### config.mk
export PLATFORM = asap7
export DESIGN_NAME = prog_freq_divider
export DESIGN_NICKNAME = d
export VERILOG_FILES = /design/src/rtl/prog_freq_divider.sv
export SDC_FILE = /design/constraint.sdc
export NUM_CORES = 1
export LEC_CHECK = 0
export BUFFER_PORTS_ARGS = -buffer_cell BUFx2_ASAP7_75t_R
export CAP_MARGIN = 25
export CORE_MARGIN = 1
export CORE_UTILIZATION = 60
export CORNER = BC
export DETAILED_ROUTE_END_ITERATION = 12
export PLACE_DENSITY = 0.83
export SYNTH_ARGS = -nofsm -noshare
export SYNTH_HDL_FRONTEND = slang
export SYNTH_SLANG_ARGS = --single-unit
### constraint.sdc
# times in ps, capacitances in fF
create_clock -name i_Clock -period 300 [get_ports i_Clock]
set_clock_uncertainty 10 [all_clocks]
set_input_delay 75 -clock i_Clock [delete_from_list [all_inputs] [get_ports i_Clock]]
set_output_delay 75 -clock i_Clock [all_outputs]
set_load 5 [all_outputs]
### src/rtl/prog_freq_divider.sv
// Runtime-programmable divider: one-cycle enable pulse every D cycles and a
// divided square wave. New divisors are applied at the period boundary or on i_Sync.
module prog_freq_divider #(
  parameter int WIDTH       = 16,
  parameter int DEFAULT_DIV = 4
) (
  input  logic             i_Clock,
  input  logic             i_Reset,
  input  logic             i_Enable,
  input  logic             i_Load,
  input  logic [WIDTH-1:0] i_Divisor,
  input  logic             i_Sync,
  output logic             o_Pulse,
  output logic             o_Square,
  output logic             o_Pending,
  output logic             o_LoadErr
);

  localparam logic [WIDTH-1:0] DEF = WIDTH'(DEFAULT_DIV);

  logic [WIDTH-1:0] r_Count, r_Active, r_Next;
  logic [WIDTH-1:0] next_div, half_m1;
  logic             load_ok, load_bad, tc;

  assign load_ok  = i_Load && (i_Divisor >= WIDTH'(2));
  assign load_bad = i_Load && (i_Divisor <  WIDTH'(2));
  // A valid load on the applying edge wins over the stored pending value.
  assign next_div = load_ok ? i_Divisor : r_Next;
  assign tc       = i_Enable && (r_Count == r_Active - WIDTH'(1));
  assign half_m1  = (r_Active >> 1) - WIDTH'(1);

  always_ff @(posedge i_Clock or posedge i_Reset) begin
    if (i_Reset) begin
      r_Count   <= '0;
      r_Active  <= DEF;
      r_Next    <= DEF;
      o_Pulse   <= 1'b0;
      o_Square  <= 1'b0;
      o_Pending <= 1'b0;
      o_LoadErr <= 1'b0;
    end else begin
      o_LoadErr <= load_bad;
      r_Next    <= next_div;
      if (i_Sync) begin
        r_Count   <= '0;
        r_Active  <= next_div;
        o_Pulse   <= 1'b0;
        o_Square  <= 1'b0;
        o_Pending <= 1'b0;
      end else if (tc) begin
        r_Count   <= '0;
        r_Active  <= next_div;
        o_Pulse   <= 1'b1;
        o_Square  <= 1'b1;
        o_Pending <= 1'b0;
      end else begin
        o_Pulse <= 1'b0;
        if (load_ok) o_Pending <= 1'b1;
        if (i_Enable) begin
          r_Count <= r_Count + WIDTH'(1);
          // Da >= 2 so this never coincides with terminal count.
          if (r_Count == half_m1) o_Square <= 1'b0;
        end
      end
    end
  end

endmodule

# --- Word-level counts from Yosys, hierarchy flattened ---
# Cells that the tools add are included.
word_totals:
  reg_bits: 52
  in_bits: 21
  word_cells: 37
  output_inout_bits: 4
op_classes:
  add_sub_neg: 3
  n_reduce_logical: 8
  n_lt_le_gt_ge: 2
  mux: 15
  eq_ne: 2
ops:
  columns: ["op", "count"]
  rows:
  - ["16-bit 2-to-1 mux", 6]
  - ["16-bit == test", 2]
  - ["16-bit by 1-bit adder with 16-bit output, second input constant", 1]
  - ["16-bit by 2-bit greater-or-equal comparator with 1-bit output, second input constant", 1]
  - ["16-bit by 2-bit less-than comparator with 1-bit output, second input constant", 1]
  - ["15-bit by 1-bit subtractor with 16-bit output, second input constant", 1]
  - ["16-bit by 1-bit subtractor with 16-bit output, second input constant", 1]
  - ["1-bit 2-to-1 mux", 9]
  - ["3-bit nonzero test", 3]
  - ["1-bit logical AND", 3]
  - ["2-bit AND reduction", 1]
  - ["2-bit nonzero test", 1]

# --- Depth between registers and ports, before layout ---
# Gate-level depths: netlist of run 1.
logic_depth:
  ltp_word: 6
  mapped_depth: 9

# --- Least setup slack after synthesis of run 1 ---
# Ideal clock, no wire load.
synth_path:
  kind: "input-to-reg"
  startpoint: "in i_Divisor[9]"
  endpoint: "reg r_Active[3]"
  arrival_time_ps: 256.6
  stages: 8
  t_required_ps: 275.4
  setup_slack_ps: 18.8
  path_cell_list: "OR4x1 -> OR5x1 -> OR5x1 -> AND2x2 -> BUFx2 -> NOR2x1 -> AO21x1 -> OA21x2"
synth_via:
  elab_chain_cells: 5
synth_rtl:
  columns: ["item", "line", "rtl"]
  rows:
  - ["start, declared", "11", "input logic [WIDTH-1:0] i_Divisor,"]
  - ["16-bit by 2-bit greater-or-equal comparator with 1-bit output *", "25", "assign load_ok = i_Load && (i_Divisor >= WIDTH'(2));"]
  - ["1-bit logical AND *", "25", null]
  - ["16-bit 2-to-1 mux *", "28", "assign next_div = load_ok ? i_Divisor : r_Next;"]
  - ["via next_div[3]", "22", "logic [WIDTH-1:0] next_div, half_m1;"]
  - ["16-bit 2-to-1 mux", "50", "end else if (tc) begin"]
  - ["16-bit 2-to-1 mux *", "44", "if (i_Sync) begin"]
  - ["end signal, assigned", "46", "r_Active <= next_div;"]
  - ["end signal, assigned", "52", "r_Active <= next_div;"]
  - ["end, declared", "21", "logic [WIDTH-1:0] r_Count, r_Active, r_Next;"]
# The timed path passes the listed nets; every way through them passes the cells marked *. The select of a mux whose other input is x is not followed.
# A chain may end at the register's enable or synchronous reset.

# --- Final worst setup path of run 1 ---
layout_path:
  startpoint: "reg r_Active[3]"
  endpoint: "reg r_Active[9]"
layout_via:
  elab_chain_cells: 4
layout_rtl:
  columns: ["item", "line", "rtl"]
  rows:
  - ["16-bit by 1-bit subtractor with 16-bit output", "29", "assign tc = i_Enable && (r_Count == r_Active - WIDTH'(1));"]
  - ["16-bit == test", "29", null]
  - ["1-bit logical AND", "29", null]
  - ["2-bit nonzero test (no source line)", null, null]
# Every way passes these cells.

==> flow_summary.ini, run 1 <==
[outcome]
status = complete, no violations

[clock_tree]
clock_tree_from_tritoncts = built
cts_made_buffers = 5
postCtsSetupRepairBufs = 0
clock-root-buffer = BUFx2_ASAP7_75t_R
cts.clk_slew.worst_paths_ps = 39
postCtsResizedCells = 0
cts_num_sinks = 52
cts-hold-fix-buffers = 0
clkLatencyLatePin_ps = 45
cts_htree_levels = 2
cts_buffer_depth = 2

[critical_path]
timing.critical_path.to_type = flop
critPathLaunchType = flop
path_class = reg2reg
cp_cell_sequence = BUFx3 -> AND4x1 -> XNOR2x2 -> OA211x2 -> OA211x2 -> AND5x2 -> NOR2x2 -> BUFx3 -> OA21x2
timing.critical_path.fanout_max = 17
cp_slowest_stage_delay_ps = 53
critPathRequiredTime_ps = 322
path_buf_inv = 2
critical_path.slowest_cell = DFFASRHQNx1_ASAP7_75t_R
setup.worst_path.start = r_Active[3]
cp_data_arrival_time_ps = 316
reg2reg_from = r_Active[3]
cpLargestDelayFamily = compound AO/OA/AOI/OAI gates

[power_and_ir_drop]
power.leakage_nw = 30.24
vdd_drop_max_mv = 2.661
totalPowerFinal_mw = 0.5189
pd_cells_nw_per_um2 = 8989

[routing]
wire_per_inst_um = 1.673
m3RoutedLength_um = 433
final_antenna_net_count = 0
drtIter0Drc = 73
m4_length_um = 74
avgViaCountPerCell = 6.538
remaining_drcs = 0
drt_pass1_iterations = 7
route.layer.m2.wl_um = 333
detailroute.via_count = 3341
routed_wirelength_um = 855

[die]
die_h_um = 11.17
fp.dieArea_sq_um = 124.8
num_io_pins = 25
floorplan.initialDensity_pct = 62.09
floorplan.rows = 33
fp.dieW_um = 11.17
coreArea_sq_um = 81.31

[timing]
finalHoldViolations = 0
slew_headroom_pct = 59.20
finalSetupViolations = 0
clock.fmax_mhz = 3399
slew_violations = 0
final_period_minus_worst_setup_slack_ps = 294.2
rsz0062_at_grt = no
fin_worst_setup_slack_ps = 5.766
share_of_the_clock_period_used_by_the_worst_path_pct = 98.08
hold_slack_final_ps = 28.31
tightestPinTransition_ps = 130.6
finalSetupTns_ps = 0

[global_route]
grt.total_usage_pct = 8.916
grt_pass1_vias = 3222
largest_net_degree_at_the_start_of_global_routing = 22
grt_first_pass_wirelength_mm = 1.453
gr-total-overflow = 0

[cells_and_area]
n_antenna_cell = 0
drive_gt1_share_pct = 34.83
number_of_nets_at_the_end_of_the_flow = 465
filler_cell_count = 418
syn_to_final_growth_pct = 14.32

[yosys]
syn_avg_cell_area_sq_um = 0.1414
synth_cell_types = 37
yosys_warnings = 1
syn_inst = 357
ys_seq_elements = 52
syn_area_sq_um = 50.49
yosysSeqAreaShare_pct = 39.04

[place]
place_congestion = 0.5771
dp_slack_ps = 12.63
buffer_ports.inserted = 24
hpwlAfterDp_um = 693.3

[hold_path]
min_from = i_Divisor[0]
min-delay-path-class = in2reg

[job]
drv_cap = 0
[flip-flops by register name (all words and copies together), names as in the netlist]
signal and flops:
o_Pulse 1, r_Next 16, o_Pending 1, r_Count 16, r_Active 16, o_Square 1
o_LoadErr 1
[layout make-up]
class	count	area, sq um	share of cell area, %
clock inverter	2	0.4228	0.7325
multi-input combinational	245	27.00	46.78
inverter	36	1.575	2.728
tap	66	1.925	3.334
sequential	52	19.71	34.15
clock buffer	6	0.4374	0.7578
timing repair buffer	52	4.374	7.578
tie	52	2.274	3.940
[path summary, 6_finish.rpt]
check | endpoint | slack (ps) | depth (start not counted)
min reg2reg | r_Next[10] | 41 | 2
min in group asynchronous | r_Next[6] | 45 | 2
min | r_Next[0] | 28 | 2
max in group asynchronous | r_Count[5] | 166 | 3
max | r_Active[9] | 6 | 9
max reg2reg | r_Active[9] | 6 | 9
[metal layers]
layer  global-route usage (%)  vias up  share of wire, %
M7                          0        -                 0
M6                          0        0                 0
M5                      1.618        0               1.5
M4                      2.435       13               8.7
M3                      18.66      156                51
M2                      20.65     1849                39
M1                          -     1323                 -
[cell usage after synthesis (all sizes together)]
cell       count  area, sq um
DFFASRHQN     52        19.71
INV           36        1.575
XNOR2         30        4.826
OR3           29        2.537
AND3          27        2.362
AO21          24        2.114
BUF           23        2.158
NOR2          23        2.070
AND2          20        1.808
OA21          18        1.837
XOR2          14        2.245
AND4          13        1.341
NAND2          8       0.6998
OAI21          7       0.8165
OA211          5       0.5832
OR5            5       0.5832
AND5           4       0.8165
AOI21          3       0.3499
OR2            3       0.2624
OR4            3       0.3062
AOI211         2       0.3499
NOR3           2       0.3208
AO22           1       0.1312
AOI221         1       0.2041
MAJ            1       0.1312
NAND3          1       0.1604
OAI22          1       0.1458
TIEHI          1      0.04374
[power breakdown]
| part | internal (mW) | total, mW | switching, mW | leakage (nW) |
|---|---|---|---|---|
| Clock | 0.0340 | 0.123 | 0.0891 | 0.436 |
| Sequential | 0.207 | 0.226 | 0.0190 | 5.80 |
| Combinational | 0.0911 | 0.169 | 0.0783 | 24.0 |
[logic make-up after synthesis]
family                     Yosys count  synth area share (%)
DFF                                 52                 39.04
adders and majority gates            1                0.2599
other                                1               0.08663
and+or+nand+nor                    138                 26.28
xor gates and xnor gates            44                 14.01
AOI/OAI and AO/OA                   62                 12.94
buffers and inverters               59                 7.392
[cells in the final DEF, fill, tap and decap left out, drive strengths merged, types with 8 or more instances in the layout]
cell,n
BUF,58
DFFASRHQN,52
TIEHI,52
INV,37
XNOR2,30
OR3,29
AND3,27
AO21,24
NOR2,23
AND2,20
OA21,18
XOR2,14
AND4,13
NAND2,8
[per-stage QoR]
step | cells | utilization, % | instance area [sq um]
final | 511 | 70.99 | 57.72
after global routing | 511 | 70.99 | 57.72
after CTS | 511 | 70.99 | 57.72
after detailed placement | 503 | 69.93 | 56.86
after global placement | 503 | 69.93 | 56.86
after floorplan | 408 | - | 52.72
[worst reg2reg max path: stages (launching register included)]
cell and delay, ps:
DFFASRHQNx1_ASAP7_75t_R 53, BUFx3_ASAP7_75t_R 19, AND4x1_ASAP7_75t_R 33, XNOR2x2_ASAP7_75t_R 29
OA211x2_ASAP7_75t_R 24, OA211x2_ASAP7_75t_R 29, AND5x2_ASAP7_75t_R 24, NOR2x2_ASAP7_75t_R 10
BUFx3_ASAP7_75t_R 23, OA21x2_ASAP7_75t_R 28
(Power assumes the default switching activity.)
==> inputs of run 2 (changes only) <==
- CELL_PAD_IN_SITES_DETAIL_PLACEMENT: default -> 0
- CELL_PAD_IN_SITES_GLOBAL_PLACEMENT: default -> 1
- CORE_UTILIZATION: 60 -> 50
- PLACE_DENSITY: 0.83 -> 0.84
- REMOVE_ABC_BUFFERS: default -> 1
==> flow_summary.ini, run 2 (synthesis results as in run 1) <==
[cells_and_area]
drive_gt1_share_pct = 35.20
syn_to_final_growth_pct = 15.04
number_of_nets_at_the_end_of_the_flow = 466
n_antenna_cell = 0
layout_common_cells = DFFASRHQNx1_ASAP7_75t_R (52), TIEHIx1_ASAP7_75t_R (52), INVx1_ASAP7_75t_R (36), BUFx2_ASAP7_75t_R (30)
final_area_sq_um = 58.09
largest_registers = r_Active (16), r_Count (16), r_Next (16)
final-instance-count-excl-fill = 518

[clock_tree]
clock-root-buffer = BUFx2_ASAP7_75t_R
cts_num_sinks = 52
cts_buffer_depth = 2
postCtsSetupRepairBufs = 0
cts-hold-fix-buffers = 0
cts_made_buffers = 5
clkLatencyLatePin_ps = 45
postCtsResizedCells = 0
cts.clk_slew.worst_paths_ps = 39
clock_tree_from_tritoncts = built
cts_htree_levels = 2

[global_route]
grt_first_pass_wirelength_mm = 1.485
grt_pass1_vias = 3145
largest_net_degree_at_the_start_of_global_routing = 27
gr-total-overflow = 0
grt.total_usage_pct = 7.681

[critical_path]
cp_data_arrival_time_ps = 314
reg2reg_slack_ps = 8
path_class = reg2reg
reg2reg_from = r_Active[3]
critPathRequiredTime_ps = 322
cpLargestDelayFamily = compound AO/OA/AOI/OAI gates
path_buf_inv = 2
cp_slowest_stage_delay_ps = 53
timing.reg2reg.worst_path_depth = 9
critPathLaunchType = flop
regToRegEndpoint = r_Active[11]
cp_cell_sequence = BUFx3 -> AND4x2 -> XNOR2x2 -> OA211x2 -> OA211x2 -> AND5x2 -> NOR2x2 -> BUFx3 -> OA21x2
timing.critical_path.fanout_max = 17
timing.critical_path.to_type = flop
critical_path.slowest_cell = DFFASRHQNx1_ASAP7_75t_R

[place]
dp.cells = 510
place_congestion = 0.6010
buffer_ports.inserted = 24
hpwlAfterDp_um = 711.7
detailed_place.area_sq_um = 57.18

[hold_path]
holdPathStages = 2
min-delay-path-class = in2reg
min_to = r_Next[8]
min_from = i_Divisor[8]

[power_and_ir_drop]
totalPowerFinal_mw = 0.5220
vdd_drop_max_mv = 2.869
power.leakage_nw = 30.55
pd_cells_nw_per_um2 = 8986

[routing]
avgViaCountPerCell = 6.419
remaining_drcs = 0
drtIter0Drc = 58
drt_pass1_iterations = 4
m3RoutedLength_um = 447
final_antenna_net_count = 0
m4_length_um = 68
routed_wirelength_um = 887
detailroute.via_count = 3325
wire_per_inst_um = 1.712
route.layer.m2.wl_um = 359

[timing]
finalHoldViolations = 0
finalSetupTns_ps = 0
tightestPinTransition_ps = 112.1
final_period_minus_worst_setup_slack_ps = 291.9
hold_slack_final_ps = 28.95
clock.fmax_mhz = 3426
rsz0062_at_grt = no
share_of_the_clock_period_used_by_the_worst_path_pct = 97.29
slew_headroom_pct = 64.96
finalSetupViolations = 0
slew_violations = 0

[die]
fp.dieW_um = 12.05
floorplan.initialDensity_pct = 52.00
coreArea_sq_um = 97.10
fp.dieArea_sq_um = 145.2
num_io_pins = 25
die_h_um = 12.05
floorplan.rows = 36

[job]
drv_cap = 0

[outcome]
status = complete, no violations
run 2: power breakdown:
part           internal [mW]  switching, mW  total, mW
Combinational         0.0911         0.0791      0.170
Clock                 0.0342         0.0918      0.126
Sequential             0.207         0.0183      0.226
Total                  0.333          0.189      0.522
run 2: metal layers:
| layer | up-vias | share of wire [%] | GRT usage [%] |
|---|---|---|---|
| M2 | 1844 | 40 | 17.89 |
| M4 | 14 | 7.7 | 2.172 |
| M6 | 0 | 0 | 0 |
| M5 | 0 | 1.2 | 1.459 |
| M1 | 1324 | - | - |
| M3 | 143 | 50 | 15.82 |
| M7 | - | 0 | 0 |
run 2: how the worst max path moves through the flow:
stage / startpoint / to / cells after the start
4_1_cts: r_Active[3] / r_Count[12] / 9
2_1_floorplan: r_Active[0] / r_Active[0] / 7
5_1_grt: r_Active[3] / r_Count[12] / 9
3_3_place_gp: i_Divisor[9] / r_Active[2] / 9
6_report: r_Active[3] / r_Active[11] / 9
3_5_place_dp: r_Active[3] / r_Count[12] / 9
run 2: area by class of cell:
class	count	area, sq um
fillers	563	39.02
multi-input cells	245	27.02
flip-flops and latches	52	19.71
repair buffers	53	4.549
tie cells	52	2.274
well taps	72	2.100
inverters	36	1.575
clock buffers	6	0.4374
clock inverters	2	0.4228
run 2: per-stage QoR:
stage / utilization, % / setup WS (ps)
detailed placement: 58.89 / 13.42
floorplan: - / -5.903
global route: 59.82 / 2.762
finish: 59.82 / 8.127
CTS: 59.77 / 4.901
global placement: 58.89 / 15.97
